==> config.mk <==
export PLATFORM = asap7
export DESIGN_NAME = fir_inverse_deconv
export DESIGN_NICKNAME = d
export VERILOG_FILES = /design/src/rtl/fir_inverse_deconv.sv
export SDC_FILE = /design/constraint.sdc
export NUM_CORES = 1
export LEC_CHECK = 0
export ABC_CLOCK_PERIOD_IN_PS = 1620
export BUFFER_PORTS_ARGS = -buffer_cell BUFx2_ASAP7_75t_R
export CAP_MARGIN = 0
export CORE_ASPECT_RATIO = 1.75
export CORE_UTILIZATION = 61
export CORNER = TC
export CTS_CLUSTER_DIAMETER = 20
export DETAILED_ROUTE_END_ITERATION = 6
export PLACE_DENSITY = 0.81
export SLEW_MARGIN = 5
export SYNTH_ARGS = -nofsm -noshare
export SYNTH_HDL_FRONTEND = slang
export SYNTH_SLANG_ARGS = --single-unit
==> constraint.sdc <==
# times in ps, capacitances in fF
create_clock -name clk -period 1620 [get_ports clk]
set_input_delay 162 -clock clk [delete_from_list [all_inputs] [get_ports clk]]
set_output_delay 162 -clock clk [all_outputs]
set_load 10 [all_outputs]
==> src/rtl/fir_inverse_deconv.sv <==
// fir_inverse_deconv: serial inverse filter for the fixed FIR h = [1, 2, 3, 4].
// Recovers x[n] = y[n] - sum_{k=1..N-1} h[k]*x[n-k], one multiply-subtract per cycle.
//
// state | meaning
// IDLE  | waiting for y_in, y_ready high
// MAC   | subtracting h[k]*hist[k-1] for k = 1..N-1
// OUT   | x_out/x_valid held until x_ready
module fir_inverse_deconv #(
  parameter int N           = 4,
  parameter int DATA_WIDTH  = 16,
  parameter int COEFF_WIDTH = 16,
  parameter int Y_WIDTH     = DATA_WIDTH + COEFF_WIDTH + 2
) (
  input  logic                         clk,
  input  logic                         rst,
  input  logic                         flush,
  input  logic signed [Y_WIDTH-1:0]    y_in,
  input  logic                         y_valid,
  output logic                         y_ready,
  output logic signed [DATA_WIDTH-1:0] x_out,
  output logic                         x_valid,
  input  logic                         x_ready,
  output logic                         sat,
  output logic                         busy
);

  localparam int ACC_W  = Y_WIDTH + COEFF_WIDTH + 2;
  localparam int PROD_W = DATA_WIDTH + COEFF_WIDTH;
  localparam int KW     = $clog2(N);

  localparam logic [1:0] S_IDLE = 2'd0;
  localparam logic [1:0] S_MAC  = 2'd1;
  localparam logic [1:0] S_OUT  = 2'd2;

  localparam logic signed [DATA_WIDTH-1:0] X_MAX = {1'b0, {(DATA_WIDTH-1){1'b1}}};
  localparam logic signed [DATA_WIDTH-1:0] X_MIN = {1'b1, {(DATA_WIDTH-1){1'b0}}};

  logic [1:0]                   state;
  logic [KW-1:0]                k;
  logic signed [ACC_W-1:0]      acc;
  logic signed [DATA_WIDTH-1:0] hist [N-1];

  logic signed [DATA_WIDTH-1:0]  tap;
  logic signed [COEFF_WIDTH-1:0] coeff;
  logic signed [PROD_W-1:0]      prod;
  logic signed [ACC_W-1:0]       acc_sub;
  logic [ACC_W-DATA_WIDTH:0]     acc_hi;
  logic                          clip;
  logic signed [DATA_WIDTH-1:0]  x_clip;

  assign y_ready = (state == S_IDLE);
  assign x_valid = (state == S_OUT);
  assign busy    = (state == S_MAC) || (state == S_OUT);

  // Datapath: pick hist[k-1], subtract h[k]*hist[k-1] at full width, then clip to DATA_WIDTH.
  always_comb begin
    tap = '0;
    for (int i = 0; i < N - 1; i++) begin
      if (k == KW'(i + 1)) tap = hist[i];
    end
    coeff   = COEFF_WIDTH'(k) + COEFF_WIDTH'(1);
    prod    = PROD_W'(tap) * PROD_W'(coeff);
    acc_sub = acc - ACC_W'(prod);
    // Value fits when every bit from the DATA_WIDTH sign bit upward agrees.
    acc_hi  = acc_sub[ACC_W-1:DATA_WIDTH-1];
    clip    = !((&acc_hi) || !(|acc_hi));
    if (clip) x_clip = acc_sub[ACC_W-1] ? X_MIN : X_MAX;
    else      x_clip = acc_sub[DATA_WIDTH-1:0];
  end

  // FSM, accumulator, history and output registers; flush overrides any handshake.
  always_ff @(posedge clk or posedge rst) begin
    if (rst) begin
      state <= S_IDLE;
      k     <= '0;
      acc   <= '0;
      x_out <= '0;
      sat   <= 1'b0;
      for (int i = 0; i < N - 1; i++) hist[i] <= '0;
    end else if (flush) begin
      state <= S_IDLE;
      k     <= '0;
      acc   <= '0;
      sat   <= 1'b0;
      for (int i = 0; i < N - 1; i++) hist[i] <= '0;
    end else begin
      case (state)
        S_IDLE: begin
          if (y_valid) begin
            acc   <= ACC_W'(y_in);
            k     <= KW'(1);
            state <= S_MAC;
          end
        end
        S_MAC: begin
          acc <= acc_sub;
          k   <= k + KW'(1);
          if (k == KW'(N - 1)) begin
            // The clipped sample is what feeds back into later samples.
            x_out   <= x_clip;
            hist[0] <= x_clip;
            for (int i = 1; i < N - 1; i++) hist[i] <= hist[i-1];
            if (clip) sat <= 1'b1;
            k     <= '0;
            state <= S_OUT;
          end
        end
        S_OUT: begin
          if (x_ready) state <= S_IDLE;
        end
        default: state <= S_IDLE;
      endcase
    end
  end

endmodule
==> asap7_excerpts/config.mk <==
# From asap7/config.mk (excerpt)
# A value set with ?= is a default, which the design's own settings replace.
export DONT_USE_CELLS          = *x1p*_ASAP7* *xp*_ASAP7*
export DONT_USE_CELLS          += SDF* ICG*
export MIN_ROUTING_LAYER       ?= M2
export MIN_CLK_ROUTING_LAYER   ?= M4
export MAX_ROUTING_LAYER       ?= M7
==> asap7_excerpts/tech.lef <==
# From asap7/lef/asap7_tech_1x_201209.lef (excerpt)
LAYER M2
  TYPE ROUTING ;
  DIRECTION HORIZONTAL ;
  WIDTH 0.018 ;
  PITCH 0.045 0.036 ;
END M2
LAYER M3
  TYPE ROUTING ;
  DIRECTION VERTICAL ;
  PITCH 0.036 ;
  WIDTH 0.018 ;
END M3
LAYER M4
  TYPE ROUTING ;
  DIRECTION HORIZONTAL ;
  PITCH 0.048 ;
  WIDTH 0.024 ;
END M4
LAYER M5
  TYPE ROUTING ;
  DIRECTION VERTICAL ;
  PITCH 0.048 ;
  WIDTH 0.024 ;
END M5
LAYER M6
  TYPE ROUTING ;
  DIRECTION HORIZONTAL ;
  PITCH 0.064 ;
  WIDTH 0.032 ;
END M6
LAYER M7
  TYPE ROUTING ;
  DIRECTION VERTICAL ;
  PITCH 0.064 ;
  WIDTH 0.032 ;
  TYPE ROUTING ;
  DIRECTION VERTICAL ;
END M7
# From asap7/lef/asap7sc7p5t_28_R_1x_220121a.lef (excerpt)
SITE asap7sc7p5t
  CLASS CORE ;
  SIZE 0.054 BY 0.270 ;
END asap7sc7p5t
==> asap7_excerpts/setRC.tcl <==
# From asap7/setRC.tcl (excerpt)
# kohm/um and fF/um, for estimates until the routed wires are extracted.
set_layer_rc -layer M2 -resistance 4.62311E-02 -capacitance 1.84542E-01
set_layer_rc -layer M3 -resistance 3.63251E-02 -capacitance 1.53955E-01
set_layer_rc -layer M4 -resistance 2.03083E-02 -capacitance 1.89434E-01
set_layer_rc -layer M5 -resistance 1.93005E-02 -capacitance 1.71593E-01
set_layer_rc -layer M6 -resistance 1.18619E-02 -capacitance 1.76146E-01
set_layer_rc -layer M7 -resistance 1.25311E-02 -capacitance 1.47030E-01
set_wire_rc -signal -resistance 3.23151E-02 -capacitance 1.73323E-01
set_wire_rc -clock -resistance 5.13971E-02 -capacitance 1.44549E-01
==> asap7_excerpts/cells.lib <==
/* Parts of the Liberty data used for synthesis and timing (excerpt, values as in the source). It
   holds, for a selection of cell families, the type with the most instances after synthesis (run
   1). Some cells of the worst setup path after synthesis (run 1) are included. Delay tables are
   given for some arcs of that path. Of an arc's conditions, only those that set its delay on the
   path are kept. All files have the units and conditions of the first. Everything else is left out.
   */
/* asap7/lib/NLDM/asap7sc7p5t_INVBUF_RVT_TT_nldm_220122.lib.gz */
library (asap7sc7p5t_INVBUF_RVT_TT_nldm_211120) {
  delay_model : table_lookup;
  capacitive_load_unit (1,ff);
  leakage_power_unit : "1pW";
  time_unit : "1ps";
  voltage_unit : "1V";
  nom_temperature : 25;
  nom_voltage : 0.7;
  operating_conditions (PVT_0P7V_25C) {
    process : 1;
    temperature : 25;
    voltage : 0.7;
  }
  cell (INVx1_ASAP7_75t_R) {
    area : 0.04374;
    leakage_power () {
      value : 51.1588;
    }
    pin (Y) {
      direction : output;
      function : "!A";
    }
    pin (A) {
      direction : input;
      capacitance : 0.619928;
    }
  }
}
/* asap7/lib/NLDM/asap7sc7p5t_OA_RVT_TT_nldm_211120.lib.gz */
library (asap7sc7p5t_OA_RVT_TT_nldm_211120) {
  lu_table_template (delay_template_7x7_x1) {
    variable_1 : input_net_transition;
    variable_2 : total_output_net_capacitance;
  }
  cell (OA21x2_ASAP7_75t_R) {
    area : 0.10206;
    leakage_power () {
      value : 177.822;
    }
    pin (Y) {
      direction : output;
      function : "(A1 * B) + (A2 * B)";
      timing () {
        related_pin : "A2";
        timing_sense : positive_unate;
        timing_type : combinational;
        cell_fall (delay_template_7x7_x1) {
          index_1 ("5, 10, 20, 40, 80, 160, 320");
          index_2 ("1.44, 2.88, 5.76, 11.52, 23.04, 46.08, 92.16");
          values ( \
            "23.7496, 27.2029, 32.9431, 43.0255, 62.0723, 99.6304, 174.522", \
            "25.1128, 28.5773, 34.3032, 44.415, 63.4473, 101.005, 175.893", \
            "28.2634, 31.7266, 37.4671, 47.5623, 66.6215, 104.268, 179.098", \
            "34.282, 37.7652, 43.53, 53.5663, 72.6427, 110.264, 185.039", \
            "42.9291, 46.6267, 52.5942, 62.9456, 82.053, 119.585, 194.456", \
            "55.0393, 59.0121, 65.3016, 75.7632, 95.0174, 132.842, 207.39", \
            "71.4792, 75.9554, 82.7653, 93.5677, 112.82, 150.28, 225.441" \
          );
        }
      }
    }
    pin (A1) {
      direction : input;
      capacitance : 0.554684;
    }
    pin (A2) {
      direction : input;
      capacitance : 0.584891;
    }
    pin (B) {
      direction : input;
      capacitance : 0.572654;
    }
  }
}
/* asap7/lib/NLDM/asap7sc7p5t_SEQ_RVT_TT_nldm_220123.lib */
library (asap7sc7p5t_SEQ_RVT_TT_nldm_220123) {
  cell (DFFASRHQNx1_ASAP7_75t_R) {
    area : 0.37908;
    leakage_power () {
      value : 288.555;
    }
    pin (QN) {
      direction : output;
      function : "IQN";
    }
    pin (CLK) {
      direction : input;
      capacitance : 0.462899;
    }
    pin (D) {
      direction : input;
      capacitance : 0.561679;
    }
    pin (RESETN) {
      direction : input;
      capacitance : 0.73979;
    }
    pin (SETN) {
      direction : input;
      capacitance : 1.07945;
    }
    ff (IQN,IQNN) {
      clear : "!SETN";
      clocked_on : "CLK";
      next_state : "!D";
      preset : "!RESETN";
    }
  }
}
/* asap7/lib/NLDM/asap7sc7p5t_SIMPLE_RVT_TT_nldm_211120.lib.gz */
library (asap7sc7p5t_SIMPLE_RVT_TT_nldm_211120) {
  lu_table_template (delay_template_7x7_x1) {
    variable_1 : input_net_transition;
    variable_2 : total_output_net_capacitance;
  }
  cell (NAND2x1_ASAP7_75t_R) {
    area : 0.08748;
    leakage_power () {
      value : 91.2355;
    }
    pin (Y) {
      direction : output;
      function : "(!A) + (!B)";
    }
    pin (A) {
      direction : input;
      capacitance : 0.990183;
    }
    pin (B) {
      direction : input;
      capacitance : 0.990331;
    }
  }
  cell (XOR2x2_ASAP7_75t_R) {
    area : 0.16038;
    pin (Y) {
      direction : output;
      function : "(A * !B) + (!A * B)";
      timing () {
        related_pin : "A";
        timing_sense : negative_unate;
        timing_type : combinational;
        when : "B";
        cell_rise (delay_template_7x7_x1) {
          index_1 ("5, 10, 20, 40, 80, 160, 320");
          index_2 ("1.44, 2.88, 5.76, 11.52, 23.04, 46.08, 92.16");
          values ( \
            "32.1664, 35.9781, 42.4961, 54.3811, 77.389, 123.055, 214.219", \
            "33.7981, 37.603, 44.1245, 56.008, 79.0165, 124.686, 215.851", \
            "37.0541, 40.8184, 47.3287, 59.2474, 82.2672, 127.932, 219.091", \
            "42.2355, 46.0374, 52.5525, 64.4496, 87.4534, 133.127, 224.293", \
            "49.7168, 53.4988, 60.0022, 71.8853, 94.9062, 140.581, 231.742", \
            "60.4818, 64.2792, 70.7983, 82.6947, 105.759, 151.316, 242.581", \
            "75.8531, 79.6903, 86.2592, 98.2232, 121.258, 166.924, 257.978" \
          );
        }
      }
    }
    pin (A) {
      direction : input;
      capacitance : 0.920837;
    }
    pin (B) {
      direction : input;
      capacitance : 0.972031;
    }
  }
}
## Word-level counts from Yosys, hierarchy flattened

Cells that the tools add are included.

- Bits of input ports: 39
- Register bits: 121
- Output and inout bits: 20
- Logic and storage cells: 59

- Bitwise operators: 1
- Equal/unequal tests: 9
- Mux-type cells: 23
- Add/subtract/negate cells: 3
- Reduce and logical (&&, ||, !) cells: 14
- $mul: 1

Operators with widths:

| kind | count |
|---|---|
| $mux 48 | 3 |
| $mux 52 | 2 |
| $pmux 52 s2 | 1 |
| $mux 16 | 5 |
| $sub 52x20->52 | 1 |
| $reduce_and 37->1 | 1 |
| $reduce_or 37->1 | 1 |
| $mul 16x4->20 | 1 |
| $mux 2 | 6 |
| $reduce_and 3->1 | 3 |
| $eq 2x2->1 const B | 3 |
| $ne 3x2->1 const B | 2 |
| $pmux 2 s3 | 1 |
| $eq 2x1->1 const B | 2 |
| $mux 1 | 4 |
| $pmux 2 s2 | 1 |
| $reduce_and 2->1 | 2 |
| $reduce_bool 2->1 | 2 |
| $add 2x1->3 const B | 1 |
| $ne 3x3->1 const B | 1 |
| $reduce_bool 3->1 | 1 |
| $add 2x1->2 const B | 1 |
| $logic_not 2->1 | 1 |
| $logic_or 1x1->1 | 2 |
| 3 further kinds | 3 |

## Depth between registers and ports, before layout

Gate-level depths: netlist (run 1).

- Word-level depth: 13
- Depth in mapped cells: 25
- Depth with buffers taken out: 21

## Worst setup path before layout (run 1)

Ideal clock, no wire load.

- Path kind: reg2reg
- Start point: register k[1]
- End point: register x_out[10]
- Path buffers: 4
- Stages on the path, launching flop included: 26
- Arrival time: 965.5 ps
- Path slack: 631.4 ps
- Period minus slack after synthesis: 988.6 ps
- Library setup time: 23.1 ps
- Data required time: 1,596.9 ps
- Cell sequence: DFFASRHQNx1 -> INVx1 -> NAND2x1 -> NOR2x1 -> BUFx2 -> BUFx2 -> FAx1 -> OR2x2 -> INVx1 -> FAx1 -> XNOR2x2 -> NAND2x1 -> OR2x2 -> OR3x1 -> OR4x1 -> OA21x2 -> XOR2x2 -> AND5x1 -> AND5x1 -> AND5x1 -> AND4x1 -> AO22x2 -> AND2x2 -> BUFx4f -> BUFx6f -> AO221x1

- Cells in the longest elaborated chain, start to end: 10
- Elaborated cells on any way between the ends: 16
- Those cells by class: 2 x add/sub; 1 x mul; 3 x eq/ne; 5 x mux; 5 x reduce/logical

RTL lines:

| item | line | text |
|---|---|---|
| start, declared | 39 | `logic [KW-1:0] k;` |
| start signal, assigned | 97 | `k <= k + KW'(1);` |
| $eq 2x1->1 | 59 | `if (k == KW'(i + 1)) tap = hist[i];` |
| $mux 16 (3 in series) | 59 |  |
| $mul 16x4->20 | 62 | `prod = PROD_W'(tap) * PROD_W'(coeff);` |
| $sub 52x20->52 | 63 | `acc_sub = acc - ACC_W'(prod);` |
| $reduce_or 37->1 | 66 | `clip = !((&acc_hi) \|\| !(\|acc_hi));` |
| $logic_not 1->1 | 66 |  |
| $logic_or 1x1->1 | 66 |  |
| $mux 16 | 67 | `if (clip) x_clip = acc_sub[ACC_W-1] ? X_MIN : X_MAX;` |
| end signal, assigned | 100 | `x_out <= x_clip;` |
| end, declared | 20 | `output logic signed [DATA_WIDTH-1:0] x_out,` |

Parallel ways exist; a longest one is shown, timed or not.
A chain may end at the register's enable or synchronous reset.

## Worst setup path after layout (run 1)

- Start point: register k[0]
- End point: register hist[45] in the netlist's numbering

- Cells in the longest elaborated chain, start to end: 13
- Elaborated cells on any way between the ends: 20
- Those cells by class: 2 x add/sub; 1 x mul; 3 x eq/ne; 8 x mux; 6 x reduce/logical

RTL lines:

| item | line | text |
|---|---|---|
| $eq 2x1->1 | 59 |  |
| $mux 16 (3 in series) | 59 |  |
| $mul 16x4->20 | 62 |  |
| $sub 52x20->52 | 63 |  |
| $reduce_or 37->1 | 66 |  |
| $logic_not 1->1 | 66 |  |
| $logic_or 1x1->1 | 66 |  |
| $mux 16 | 67 |  |
| $mux 48 | 98 | `if (k == KW'(N - 1)) begin` |
| $mux 48 | 87 | `case (state)` |
| $mux 48 | 80 | `end else if (flush) begin` |
| end, declared | 41 | `logic signed [DATA_WIDTH-1:0] hist [N-1];` |

Parallel ways exist; a longest one is shown, timed or not. The select of a mux whose other input is x is not followed.

## Use of the excerpt's cells after synthesis (run 1)

Instances and area:

| cell | count | area of all instances (um^2) |
|---|---|---|
| DFFASRHQNx1 | 121 | 45.869 |
| INVx1 | 107 | 4.680 |
| OA21x2 | 102 | 10.410 |
| NAND2x1 | 98 | 8.573 |
| XOR2x2 | 97 | 15.557 |
| types not in the excerpt (40) | 819 | 98.328 |
| all cells | 1,344 | 183.416 |

## Cell delays on the worst setup path before layout (run 1)

Ideal clock, no wire load.

- Path kind: reg2reg
- Launch clock arrival: 0.0 ps

Arcs:

| cell | pins | edge in and out | input slew (ps) | output load (fF) | arc delay (ps) |
|---|---|---|---|---|---|
| DFFASRHQNx1 | CLK->QN | rise->rise | 0.0 | 3.87 | 68.1 |
| INVx1 | A->Y | rise->fall | 47.6 | 3.43 | 28.4 |
| NAND2x1 | A->Y | fall->rise | 32.9 | 9.88 | 57.2 |
| NOR2x1 | B->Y | rise->fall | 94.2 | 1.15 | 25.1 |
| BUFx2 | A->Y | fall->fall | 27.3 | 10.13 | 41.9 |
| BUFx2 | A->Y | fall->fall | 38.1 | 11.69 | 48.1 |
| FAx1 | CI->SN | fall->fall | 43.3 | 1.48 | 62.7 |
| OR2x2 | A->Y | fall->fall | 45.4 | 0.62 | 30.9 |
| INVx1 | A->Y | fall->rise | 9.3 | 2.00 | 13.6 |
| FAx1 | B->SN | rise->fall | 20.1 | 3.25 | 88.9 |
| XNOR2x2 | A->Y | fall->rise | 69.8 | 4.16 | 47.2 |
| NAND2x1 | B->Y | rise->fall | 25.5 | 1.10 | 12.7 |
| (+2 left out) | -- | -- | -- | -- | -- |
| OR4x1 | C->Y | fall->fall | 21.9 | 0.58 | 38.6 |
| OA21x2 | A2->Y | fall->fall | 13.1 | 2.45 | 28.5 |
| XOR2x2 | A->Y | fall->rise | 14.7 | 1.08 | 34.4 |
| AND5x1 | E->Y | rise->rise | 11.3 | 0.47 | 40.2 |
| AND5x1 | D->Y | rise->rise | 14.6 | 0.47 | 40.4 |
| AND5x1 | C->Y | rise->rise | 14.6 | 0.55 | 39.7 |
| AND4x1 | C->Y | rise->rise | 15.3 | 1.38 | 34.9 |
| AO22x2 | A2->Y | rise->rise | 20.4 | 2.80 | 30.9 |
| AND2x2 | B->Y | rise->rise | 18.4 | 1.54 | 23.9 |
| BUFx4f | A->Y | rise->rise | 12.4 | 5.86 | 22.3 |
| BUFx6f | A->Y | rise->rise | 16.9 | 5.11 | 20.6 |
| AO221x1 | B1->Y | rise->rise | 11.9 | 0.56 | 24.3 |

- Arrival time: 965.5 ps
- Data required time: 1,596.9 ps
- Path slack: 631.4 ps

==> impl_metrics.json, run 1 <==
{
  "result_of_the_run": "finished clean",
  "switchingPower_uw": 189.8,
  "worst_case_vdd_ir_drop_mv": 0.8628,
  "drt_drc_violations_left": 0,
  "drive_gt1_share_pct": 38.66,
  "arrival_ps": 1394,
  "n_fill_cell": 1543,
  "switching_share_pct": 42.57,
  "insertedDiodeCount": 0,
  "worstSetupStartpointType": "flip-flop",
  "initial_core_util_pct": 61.88,
  "power_uw": 445.9,
  "yosysTopAreaCellShare_pct": 25.01,
  "share_comb_of_total_power_pct": 54.1,
  "report.final.setup_viol": 0,
  "fin_crit_sh_pct": 81.75,
  "tritoncts.num_buffers": 17,
  "netlist_area_before_placement_um2": 183.4,
  "final_max_slew_viol_count": 0,
  "fmax_mhz": 755.1,
  "pin_count_of_the_biggest_net_entering_global_routing": 63,
  "seq_power_share_pct": 17.6,
  "clk_path_buf_depth": 2,
  "critical_path_cell_list": "INVx1, NAND2x1, NOR2x1, BUFx3, NOR2x1, XNOR2x2, FAx1, XOR2x2, NAND2x1, OR3x1, OR4x1, OA21x2, XOR2x2, AND5x1, AND5x1, AND5x1, AND4x1, AO22x2, NOR3x1, AO221x1",
  "p_int_uw": 255.9,
  "post-cts-setup-buffer-count": 0,
  "grt.overflow.total": 0,
  "synth.lib_cells_used.distinct": 45,
  "fp.dieW_um": 15.11,
  "final_nets": 1590,
  "clock_insertion_delay_at_the_later_pin_of_the_skew_report_ps": 86,
  "cts.htree.levels": 4,
  "synthesized_netlist_cell_count": 1344,
  "ant_nets": 0,
  "hold_class": "flip-flop to flip-flop",
  "timing.max_slew.rel_slack_pct": 26.66,
  "synthesis.area_per_instance_um2": 0.1365,
  "timing.critical_path.mode_cell": "AND5x1_ASAP7_75t_R",
  "ioPinCount": 59,
  "die_height_um": 24.94,
  "critical_path_cell_count": 20,
  "synthArstFlopShare_pct": 100.0,
  "critPathTopFamily": "simple AND/OR/NAND/NOR gates",
  "finClkSkew_ps": 12.39,
  "initialDrtViolationCount": 419,
  "worstPathBufferInverterCount": 2,
  "grt_first_pass_wirelength_mm": 6.861,
  "tightest_slew_ps": 234.7,
  "power-per-cell-area_nw_per_um2": 2216,
  "critical_path_class": "flip-flop to flip-flop",
  "drt-wirelength-per-cell_um": 2.762,
  "cts.sink_count": 121,
  "floorplan.die_area_um2": 376.7,
  "routed_via_density": 8.036,
  "maxCapViolCount": 0,
  "ctsResizeCount": 0,
  "leakage_uw": 0.1469,
  "number_of_global_route_vias_before_repair": 12510,
  "reg2reg_depth": 20,
  "grt_use_total_pct": 14.97,
  "row_count": 84,
  "cts_tree": "done",
  "drt-total-wl_mm": 4.615,
  "endpoint_kind": "flip-flop",
  "cp_data_required_time_ps": 1689,
  "syn_to_final_growth_pct": 9.706,
  "synth_top_area_cell": "DFFASRHQNx1_ASAP7_75t_R",
  "cp_slowest_stage_delay_ps": 155,
  "pre_antenna_drt_iters": 4,
  "root_buffer": "BUFx8_ASAP7_75t_R",
  "routabilityCongestion": 0.6792,
  "final-hold-violation-count": 0,
  "core-area_um2": 296.4,
  "worstPathMaxFanout": 29,
  "unrepaired_setup_endpoints_after_global_routing": "false",
  "via_count": 13430,
  "finalWorstPathRequiredPeriod_ps": 1324,
  "postCtsHoldBufs": 0,
  "synth_seq_area_share_pct": 25.01,
  "postSynth.topFlopCell": "DFFASRHQNx1_ASAP7_75t_R",
  "share_clk_of_total_power_pct": 28.3,
  "port_buffers": 58,
  "critical-path-slowest-cell": "FAx1_ASAP7_75t_R",
  "synth-warning-count": 1,
  "detailedPlacementHpwl_mm": 3.678,
  "post_synth_main_area_contributors": "DFFASRHQNx1_ASAP7_75t_R, XOR2x2_ASAP7_75t_R, FAx1_ASAP7_75t_R, OA21x2_ASAP7_75t_R, XNOR2x2_ASAP7_75t_R",
  "clk_pin_slew_ps": 13,
  "postSynthRegisterBits": 121,
  "setup_total_negative_slack_ps": 0,
  "hold-path-cell-count": 1
}
-- cell usage after synthesis (19+ instances only) --
master	number
AND2x2_ASAP7_75t_R	63
AND3x1_ASAP7_75t_R	25
AND4x1_ASAP7_75t_R	19
AO21x1_ASAP7_75t_R	63
AO221x1_ASAP7_75t_R	40
AOI21x1_ASAP7_75t_R	53
BUFx2_ASAP7_75t_R	52
DFFASRHQNx1_ASAP7_75t_R	121
FAx1_ASAP7_75t_R	61
INVx1_ASAP7_75t_R	107
MAJx2_ASAP7_75t_R	52
NAND2x1_ASAP7_75t_R	98
NOR2x1_ASAP7_75t_R	50
OA211x2_ASAP7_75t_R	20
OA21x2_ASAP7_75t_R	102
OAI21x1_ASAP7_75t_R	24
OAI22x1_ASAP7_75t_R	58
OR2x2_ASAP7_75t_R	65
OR3x1_ASAP7_75t_R	34
XNOR2x2_ASAP7_75t_R	61
XOR2x2_ASAP7_75t_R	97
-- layer usage --
metal | wire [µm] | global-route usage, %
M5 | 366 | 8.009
M2 | 1140 | 25.17
M7 | 16 | 0.4642
M3 | 2695 | 36.14
M6 | 0 | 0.01692
M4 | 396 | 2.290
-- stage by stage --
stage	util [%]	hold slack (ps)	cells	setup slack [ps]	area (µm²)
6_report	67.89	56.66	1671	295.7	201.2
3_5_place_dp	65.38	57.31	1639	325.1	193.8
3_3_place_gp	65.38	57.01	1639	347.1	193.8
5_1_grt	67.89	58.26	1671	275.3	201.2
4_1_cts	67.89	56.88	1671	317.1	201.2
2_1_floorplan	-	54.80	1464	631.4	188.7
-- layout by cell type, fill, tap and decap left out, types with 10 or more instances in the layout --
cell                     synthesis  routed
DFFASRHQNx1_ASAP7_75t_R        121     121
TIEHIx1_ASAP7_75t_R              1     121
INVx1_ASAP7_75t_R              107     106
OA21x2_ASAP7_75t_R             102     102
NAND2x1_ASAP7_75t_R             98      98
XOR2x2_ASAP7_75t_R              97      97
OR2x2_ASAP7_75t_R               65      65
AND2x2_ASAP7_75t_R              63      63
AO21x1_ASAP7_75t_R              63      62
XNOR2x2_ASAP7_75t_R             61      61
FAx1_ASAP7_75t_R                61      61
BUFx2_ASAP7_75t_R               52      59
OAI22x1_ASAP7_75t_R             58      58
AOI21x1_ASAP7_75t_R             53      53
MAJx2_ASAP7_75t_R               52      52
NOR2x1_ASAP7_75t_R              50      50
AO221x1_ASAP7_75t_R             40      40
OR3x1_ASAP7_75t_R               34      34
AND3x1_ASAP7_75t_R              25      25
OAI21x1_ASAP7_75t_R             24      24
OA211x2_ASAP7_75t_R             20      20
AND4x1_ASAP7_75t_R              19      19
BUFx16f_ASAP7_75t_R              0      16
OR4x1_ASAP7_75t_R               11      11
AO22x1_ASAP7_75t_R              10      10
BUFx3_ASAP7_75t_R                2      10
-- worst paths after layout --
path	slack (ps)	from	endpoint
max in group asynchronous	1329	rst	acc[28]$_DFFE_PP0P_
min in group asynchronous	111	rst	sat$_DFFE_PP0P_
worst min-delay path	57	hist[3]$_DFFE_PP0P_	hist[3]$_DFFE_PP0P_
worst min register to register	57	hist[3]$_DFFE_PP0P_	hist[3]$_DFFE_PP0P_
worst max register to register	296	k[0]$_DFFE_PP0P_	hist[45]$_DFFE_PP0P_
worst max-delay path	296	k[0]$_DFFE_PP0P_	hist[45]$_DFFE_PP0P_
-- power groups by stage --
stage / Combinational (µW) / Clock [µW] / Sequential (µW)
after detailed placement: 238 / 0 / 79.9
after global placement: 236 / 0 / 79.8
after floorplan: 207 / 0 / 77.4
final: 241 / 126 / 78.6
after global routing: 248 / 130 / 79.1
after CTS: 239 / 126 / 78.7
-- registers in the layout (all words and copies together) (netlist names) --
name,count
k,2
hist,48
acc,52
sat,1
state,2
x_out,16
-- worst reg2reg max path, stage delays in order, from the launching register on --
cell,delay [ps]
DFFASRHQNx1_ASAP7_75t_R,135
INVx1_ASAP7_75t_R,68
NAND2x1_ASAP7_75t_R,112
NOR2x1_ASAP7_75t_R,31
BUFx3_ASAP7_75t_R,55
NOR2x1_ASAP7_75t_R,110
XNOR2x2_ASAP7_75t_R,59
FAx1_ASAP7_75t_R,155
XOR2x2_ASAP7_75t_R,69
NAND2x1_ASAP7_75t_R,19
OR3x1_ASAP7_75t_R,42
OR4x1_ASAP7_75t_R,41
OA21x2_ASAP7_75t_R,30
XOR2x2_ASAP7_75t_R,36
AND5x1_ASAP7_75t_R,43
AND5x1_ASAP7_75t_R,43
AND5x1_ASAP7_75t_R,44
AND4x1_ASAP7_75t_R,37
AO22x2_ASAP7_75t_R,36
NOR3x1_ASAP7_75t_R,78
AO221x1_ASAP7_75t_R,66
-- cell type report --
cell class	instances	area, µm²	area share, %
clock buffers	18	5.380	2.674
clock inverters	14	2.056	1.022
well taps	168	4.899	2.435
repair buffers	68	5.103	2.536
multi-input cells	1054	127.9	63.57
tie cells	121	5.293	2.630
inverters	107	4.709	2.340
flip-flops and latches	121	45.87	22.80
-- cells by family after synthesis --
kind of cell	count (synthesis)	synth area share (%)
other	1	0.02385
adders and majority gates	113	10.51
AOI/OAI and AO/OA	400	26.22
and+or+nand+nor	379	18.80
xor gates and xnor gates	162	14.20
buffers and inverters	168	5.238
DFF	121	25.01
No activity file was read; power rests on OpenSTA's default activity.
==> inputs of run 2 (changes only) <==
- ABC_AREA: unset -> 1
- ABC_CLOCK_PERIOD_IN_PS: 1620 -> 1280
- clock period: 1620 -> 1280 ps (I/O delays scaled with it)
==> impl_metrics.json, run 2 <==
{
  "result_of_the_run": "finished clean",
  "drt-total-wl_mm": 4.935,
  "worstSetupStartpointType": "flip-flop",
  "rr_endpoint": "x_out[9]$_DFFE_PP0P_",
  "post-route-worst-setup-slack_ps": 297.4,
  "largestRegisters": "acc (52), hist (48), x_out (16)",
  "number_of_global_route_vias_before_repair": 14550,
  "leakage_uw": 0.1605,
  "critPathTopFamily": "simple AND/OR/NAND/NOR gates",
  "postCtsHoldBufs": 0,
  "cp_slowest_stage_delay_ps": 116,
  "max_reg_flops": 52,
  "final_nets": 1928,
  "final_max_slew_viol_count": 0,
  "cts.sink_count": 121,
  "placedInstanceArea_um2": 218.7,
  "cts.htree.levels": 4,
  "critical-path-slowest-cell": "INVx2_ASAP7_75t_R",
  "worstPathBufferInverterCount": 5,
  "clock_insertion_delay_at_the_later_pin_of_the_skew_report_ps": 89,
  "top_register": "acc",
  "row_count": 90,
  "power-per-cell-area_nw_per_um2": 3564,
  "synth_top_area_cell": "DFFASRHQNx1_ASAP7_75t_R",
  "grt.overflow.total": 0,
  "timing.critical_path.mode_cell": "OAI21x1_ASAP7_75t_R",
  "routabilityCongestion": 0.6708,
  "floorplan.die_area_um2": 422.3,
  "fmax_mhz": 1018,
  "core-area_um2": 338.5,
  "arrival_ps": 1036,
  "n_fill_cell": 1817,
  "root_buffer": "BUFx8_ASAP7_75t_R",
  "clk_path_buf_depth": 2,
  "r2r_start": "k[0]$_DFFE_PP0P_",
  "m4_length_um": 393,
  "postSynthRegisterBits": 121,
  "insertedDiodeCount": 0,
  "fin_area_um2": 225.7,
  "hold_class": "flip-flop to flip-flop",
  "synthesis.area_per_instance_um2": 0.1233,
  "cts_tree": "done",
  "synth.lib_cells_used.distinct": 35,
  "timing.max_slew.rel_slack_pct": 16.00,
  "reg2reg_depth": 21,
  "synth_top_cells_by_count": "INVx1_ASAP7_75t_R, AO21x1_ASAP7_75t_R, XOR2x2_ASAP7_75t_R, AND2x2_ASAP7_75t_R, NAND2x1_ASAP7_75t_R",
  "reg2reg_slack_ps": 297,
  "postSynth.topFlopCell": "DFFASRHQNx1_ASAP7_75t_R",
  "drt-wirelength-per-cell_um": 2.442,
  "drt_drc_violations_left": 0,
  "synth_seq_area_share_pct": 22.02,
  "fin_crit_sh_pct": 76.77,
  "unrepaired_setup_endpoints_after_global_routing": "false",
  "maxCapViolCount": 0,
  "synth-warning-count": 1,
  "worst_case_vdd_ir_drop_mv": 1.299,
  "post-cts-setup-buffer-count": 0,
  "ioPinCount": 59,
  "finalWorstPathRequiredPeriod_ps": 982.6,
  "die_height_um": 26.45,
  "initial_core_util_pct": 61.54,
  "grt_use_total_pct": 14.05,
  "mostFrequentLayoutCells": "INVx1_ASAP7_75t_R, AO21x1_ASAP7_75t_R, XOR2x2_ASAP7_75t_R, NAND2x1_ASAP7_75t_R, AND2x2_ASAP7_75t_R",
  "finClkSkew_ps": 17.09,
  "via_count": 15470,
  "ant_nets": 0,
  "tritoncts.num_buffers": 17,
  "initialDrtViolationCount": 359,
  "clk_pin_slew_ps": 13,
  "pre_antenna_drt_iters": 4,
  "drive_gt1_share_pct": 26.45,
  "worstHoldEndpoint": "acc[39]$_DFFE_PP0P_",
  "synthesized_netlist_cell_count": 1690,
  "ctsResizeCount": 0,
  "tightest_slew_ps": 268.8,
  "endpoint_kind": "flip-flop",
  "fp.dieW_um": 15.97,
  "synthArstFlopShare_pct": 100.0,
  "routed_via_density": 7.657,
  "detail_route.wirelength.m2_mm": 1.372,
  "setup_total_negative_slack_ps": 0,
  "syn_to_final_growth_pct": 8.342,
  "wl_m3_mm": 2.937,
  "dp_slack_ps": 320.3,
  "pin_count_of_the_biggest_net_entering_global_routing": 79,
  "yosysTopAreaCellShare_pct": 22.02,
  "cp_data_required_time_ps": 1334,
  "port_buffers": 58,
  "yosys.cell_count.top_type": "INVx1_ASAP7_75t_R",
  "worstPathMaxFanout": 48,
  "critical_path_cell_list": "NOR2x1, INVx2, OR3x1, FAx1, INVx1, XOR2x2, AO21x2, INVx3, AOI21x1, NOR2x1, OAI21x1, AOI21x1, OAI21x1, AO21x1, XOR2x2, INVx1, OR3x1, OAI21x1, NAND2x1, BUFx3, OAI21x1",
  "post_synth_main_area_contributors": "DFFASRHQNx1_ASAP7_75t_R, XOR2x2_ASAP7_75t_R, AO21x1_ASAP7_75t_R, FAx1_ASAP7_75t_R, AND2x2_ASAP7_75t_R",
  "grt_first_pass_wirelength_mm": 7.529,
  "hold-path-cell-count": 1,
  "detailedPlacementHpwl_mm": 3.884,
  "final-hold-violation-count": 0,
  "netlist_area_before_placement_um2": 208.3,
  "min-delay-start": "acc[39]$_DFFE_PP0P_",
  "report.final.setup_viol": 0,
  "power_uw": 804.4,
  "critical_path_class": "flip-flop to flip-flop"
}
run 2: cell types whose count changed in the layout (fill, tap and decap cells not counted), moves of 62 or more:
| cell | previous run | this run |
|---|---|---|
| AND2x2_ASAP7_75t_R | 63 | 142 |
| AO21x1_ASAP7_75t_R | 62 | 201 |
| INVx1_ASAP7_75t_R | 106 | 201 |
| NOR2x1_ASAP7_75t_R | 50 | 136 |
| OA21x2_ASAP7_75t_R | 102 | 30 |
| OAI21x1_ASAP7_75t_R | 24 | 86 |
| OR2x2_ASAP7_75t_R | 65 | 1 |
run 2: worst register-to-register path, stage by stage, from the launching register on:
cell,delay [ps]
DFFASRHQNx1_ASAP7_75t_R,90
NOR2x1_ASAP7_75t_R,97
INVx2_ASAP7_75t_R,124
OR3x1_ASAP7_75t_R,72
FAx1_ASAP7_75t_R,66
INVx1_ASAP7_75t_R,28
XOR2x2_ASAP7_75t_R,35
AO21x2_ASAP7_75t_R,35
INVx3_ASAP7_75t_R,16
AOI21x1_ASAP7_75t_R,18
NOR2x1_ASAP7_75t_R,24
OAI21x1_ASAP7_75t_R,23
AOI21x1_ASAP7_75t_R,35
OAI21x1_ASAP7_75t_R,25
AO21x1_ASAP7_75t_R,34
XOR2x2_ASAP7_75t_R,47
INVx1_ASAP7_75t_R,20
OR3x1_ASAP7_75t_R,36
OAI21x1_ASAP7_75t_R,16
NAND2x1_ASAP7_75t_R,10
BUFx3_ASAP7_75t_R,47
OAI21x1_ASAP7_75t_R,59
run 2: worst max path at each step:
stage                                        to  depth (start not counted)              from
after global placement    x_out[14]$_DFFE_PP0P_                         23  k[0]$_DFFE_PP0P_
final                      x_out[9]$_DFFE_PP0P_                         21  k[0]$_DFFE_PP0P_
after floorplan           x_out[10]$_DFFE_PP0P_                         26  k[1]$_DFFE_PP0P_
after detailed placement  x_out[12]$_DFFE_PP0P_                         24  k[0]$_DFFE_PP0P_
after CTS                  x_out[9]$_DFFE_PP0P_                         24  k[0]$_DFFE_PP0P_
after global routing       hist[45]$_DFFE_PP0P_                         21  k[0]$_DFFE_PP0P_
run 2: kinds of logic (layout without fill, tap and decap cells):
logic type	Yosys count	in the layout	share of synthesized area, %
AO/OA/AOI/OAI	493	493	25.46
buffers and inverters	280	311	7.096
adder cells (fa/ha/maj)	61	61	5.977
XOR/XNOR	197	197	15.17
AND/OR/NAND/NOR	537	537	24.26
other	1	121	0.02100
flip-flops	121	121	22.02
run 2: area by class of cell:
cell class | instances | area (µm²) | area share (%)
clock buffer | 24 | 6.284 | 2.784
clock inverter | 8 | 0.7290 | 0.3230
inverter | 212 | 9.521 | 4.218
multi-input combinational | 1288 | 147.6 | 65.41
sequential | 121 | 45.87 | 20.32
tap | 180 | 5.249 | 2.325
tie | 121 | 5.293 | 2.345
timing repair buffer | 67 | 5.132 | 2.274
run 2: routing by layer:
layer  vias up  share of wire (%)  GRT usage, %
M7           -                  0             0
M6           0              0.081             0
M5           2                4.6         5.106
M4         142                8.0         1.765
M3        1026                 60         34.87
M2        8706                 28         25.41
M1        5598                  -             -
run 2: stage by stage:
stage / std cells / hold WS [ps] / util [%]
floorplan: 1810 / 56.43 / -
global placement: 1989 / 58.28 / 64.60
detailed placement: 1989 / 58.09 / 64.60
CTS: 2021 / 58.68 / 66.67
global route: 2021 / 59.16 / 66.67
finish: 2021 / 58.63 / 66.67
run 2: where the power goes:
part	total, µW	switching, µW	internal [µW]	leakage [µW]
registers	113	11.3	101	0.0193
logic	527	318	209	0.131
clock network	165	59.2	105	0.0106
==> inputs of run 3 (changes only) <==
- ABC_AREA: 1 -> 0
- ABC_CLOCK_PERIOD_IN_PS: 1280 -> 790
- CORE_UTILIZATION: 61 -> 57
- PLACE_DENSITY: 0.81 -> 0.8
- clock period: 1280 -> 790 ps (I/O delays scaled with it)
==> impl_metrics.json, run 3 (synthesized netlist as in run 1, its figures left out) <==
{
  "result_of_the_run": "complete, but fails checks",
  "failed_checks": "negative setup slack",
  "timing.max_slew.rel_slack_pct": 27.74,
  "cp-startpoint": "k[0]$_DFFE_PP0P_",
  "initialDrtViolationCount": 277,
  "drive_gt1_share_pct": 50.30,
  "pre_antenna_drt_iters": 4,
  "max_reg_flops": 52,
  "routed_via_density": 7.592,
  "fmax_mhz": 1119,
  "placedInstanceArea_um2": 221.3,
  "postCtsHoldBufs": 0,
  "core-area_um2": 317.1,
  "post-route-worst-setup-slack_ps": -103.9,
  "n_fill_cell": 1493,
  "r2r_start": "k[0]$_DFFE_PP0P_",
  "largestRegisters": "acc (52), hist (48), x_out (16)",
  "die_height_um": 25.73,
  "drt-total-wl_mm": 5.271,
  "worst_case_vdd_ir_drop_mv": 1.974,
  "finClkSkew_ps": 15.55,
  "clk_pin_slew_ps": 13,
  "report.final.setup_viol": 31,
  "syn_to_final_growth_pct": 26.76,
  "floorplan.die_area_um2": 400.4,
  "grt.m2_usage_pct": 25.92,
  "number_of_global_route_vias_before_repair": 14640,
  "final_nets": 1922,
  "grt_use_m4_pct": 2.526,
  "ioPinCount": 59,
  "endpoint_kind": "flip-flop",
  "insertedDiodeCount": 0,
  "port_buffers": 58,
  "reg2reg_slack_ps": -104,
  "final_max_slew_viol_count": 0,
  "cp_data_required_time_ps": 863,
  "finalWorstPathRequiredPeriod_ps": 893.9,
  "mostFrequentLayoutCells": "BUFx3_ASAP7_75t_R, DFFASRHQNx1_ASAP7_75t_R, TIEHIx1_ASAP7_75t_R, INVx1_ASAP7_75t_R, OA21x2_ASAP7_75t_R",
  "root_buffer": "BUFx8_ASAP7_75t_R",
  "arrival_ps": 966,
  "final-hold-violation-count": 0,
  "tritoncts.num_buffers": 17,
  "worst_hold_slack_ps": 9.577,
  "cts_tree": "done",
  "fp.dieW_um": 15.56,
  "unrepaired_setup_endpoints_after_global_routing": "true",
  "worstPathMaxFanout": 8,
  "rr_endpoint": "x_out[11]$_DFFE_PP0P_",
  "leakage_uw": 0.2001,
  "maxCapViolCount": 0,
  "worstSetupStartpointType": "flip-flop",
  "clk_path_buf_depth": 2,
  "layout.cells.most_common": "BUFx3_ASAP7_75t_R",
  "top_register": "acc",
  "seq_area_um2": 45.87,
  "critPathCapture": "x_out[11]$_DFFE_PP0P_",
  "power-per-cell-area_nw_per_um2": 4515,
  "fin_crit_sh_pct": 113.2,
  "multi_input_area_um2": 128.8,
  "hold_class": "primary input to async pin",
  "detailedPlacementHpwl_mm": 4.151,
  "ant_nets": 0,
  "pin_count_of_the_biggest_net_entering_global_routing": 106,
  "clock_insertion_delay_at_the_later_pin_of_the_skew_report_ps": 88,
  "m3_track_demand_over_resource_in_global_routing_pct": 39.03,
  "tightest_slew_ps": 231.2,
  "row_count": 87,
  "via_count": 15250,
  "critical_path_class": "flip-flop to flip-flop",
  "routabilityCongestion": 0.7016,
  "initial_core_util_pct": 57.84,
  "top_usage_layer": "M3",
  "grt.overflow.total": 0,
  "reg2reg_depth": 23,
  "grt_first_pass_wirelength_mm": 7.852,
  "drt_drc_violations_left": 0,
  "drt-wirelength-per-cell_um": 2.624,
  "cts.htree.levels": 4,
  "cts.sink_count": 121,
  "grt_use_total_pct": 15.85,
  "fin_area_um2": 232.5
}
[run 3: repair_timing]
item,in CTS,in global routing
endpoints found under the hold margin,0,0
setup buffers,16,11
endpoints found under the setup margin,31,31
pin swaps,26,21
gates resized for setup,18,7
cloned,4,0
[run 3: through the flow]
stage                     cells  TNS [ps]  setup slack [ps]  utilization [%]  power (µW)
final                      2009     -3078            -103.9            73.31        1050
after global routing       2009     -3335            -112.6            73.31        1073
after CTS                  1997     -2329            -80.16            72.78        1037
after detailed placement   1946     -3005            -101.9            69.79       767.4
after global placement     1946     -2794            -94.55            69.79       761.9
after floorplan            1464     -2869            -104.5                -       583.4
[run 3: worst min path at each step]
stage / start / endpoint / slack [ps] / depth (start not counted)
finish: rst / acc[49]$_DFFE_PP0P_ / 10 / 2
global placement: hist[6]$_DFFE_PP0P_ / hist[6]$_DFFE_PP0P_ / 56 / 1
detailed placement: hist[8]$_DFFE_PP0P_ / hist[8]$_DFFE_PP0P_ / 57 / 1
global route: rst / acc[48]$_DFFE_PP0P_ / 8 / 2
floorplan: hist[1]$_DFFE_PP0P_ / hist[1]$_DFFE_PP0P_ / 55 / 1
CTS: rst / acc[47]$_DFFE_PP0P_ / 8 / 2
[run 3: worst max-delay path, stage by stage (launching register included)]
cell	delay, ps
DFFASRHQNx1_ASAP7_75t_R	61
BUFx3_ASAP7_75t_R	27
NAND2x2_ASAP7_75t_R	20
BUFx6f_ASAP7_75t_R	25
BUFx4f_ASAP7_75t_R	21
NOR2x1_ASAP7_75t_R	16
FAx1_ASAP7_75t_R	74
OR2x2_ASAP7_75t_R	38
FAx1_ASAP7_75t_R	75
OA22x2_ASAP7_75t_R	37
AO221x1_ASAP7_75t_R	36
AO22x2_ASAP7_75t_R	29
AND2x2_ASAP7_75t_R	21
OA211x2_ASAP7_75t_R	44
OA21x2_ASAP7_75t_R	31
XOR2x2_ASAP7_75t_R	34
AND5x1_ASAP7_75t_R	42
AND5x1_ASAP7_75t_R	39
AND5x1_ASAP7_75t_R	41
AND4x1_ASAP7_75t_R	36
AO22x2_ASAP7_75t_R	35
NOR3x2_ASAP7_75t_R	30
BUFx6f_ASAP7_75t_R	35
AO221x1_ASAP7_75t_R	32
[run 3: final cells by class]
type	instances	share of cell area, %
sequential	121	19.73
multi-input combinational	1055	55.39
clock inverter	11	0.5519
tie	121	2.276
timing repair buffer	399	15.30
inverter	107	2.057
clock buffer	21	2.508
tap	174	2.182
[run 3: routing by layer]
metal | wire length, µm | part of all wire [%]
M2 | 1271 | 24
M3 | 3118 | 59
M4 | 469 | 8.9
M5 | 387 | 7.3
M6 | 2 | 0.038
M7 | 21 | 0.40
[run 3: where the power goes]
| group | leakage (µW) | internal (µW) | switching [µW] | total (µW) |
|---|---|---|---|---|
| sequential | 0.0184 | 141 | 18.0 | 159 |
| combinational | 0.171 | 329 | 298 | 628 |
| clock | 0.0104 | 163 | 101 | 264 |
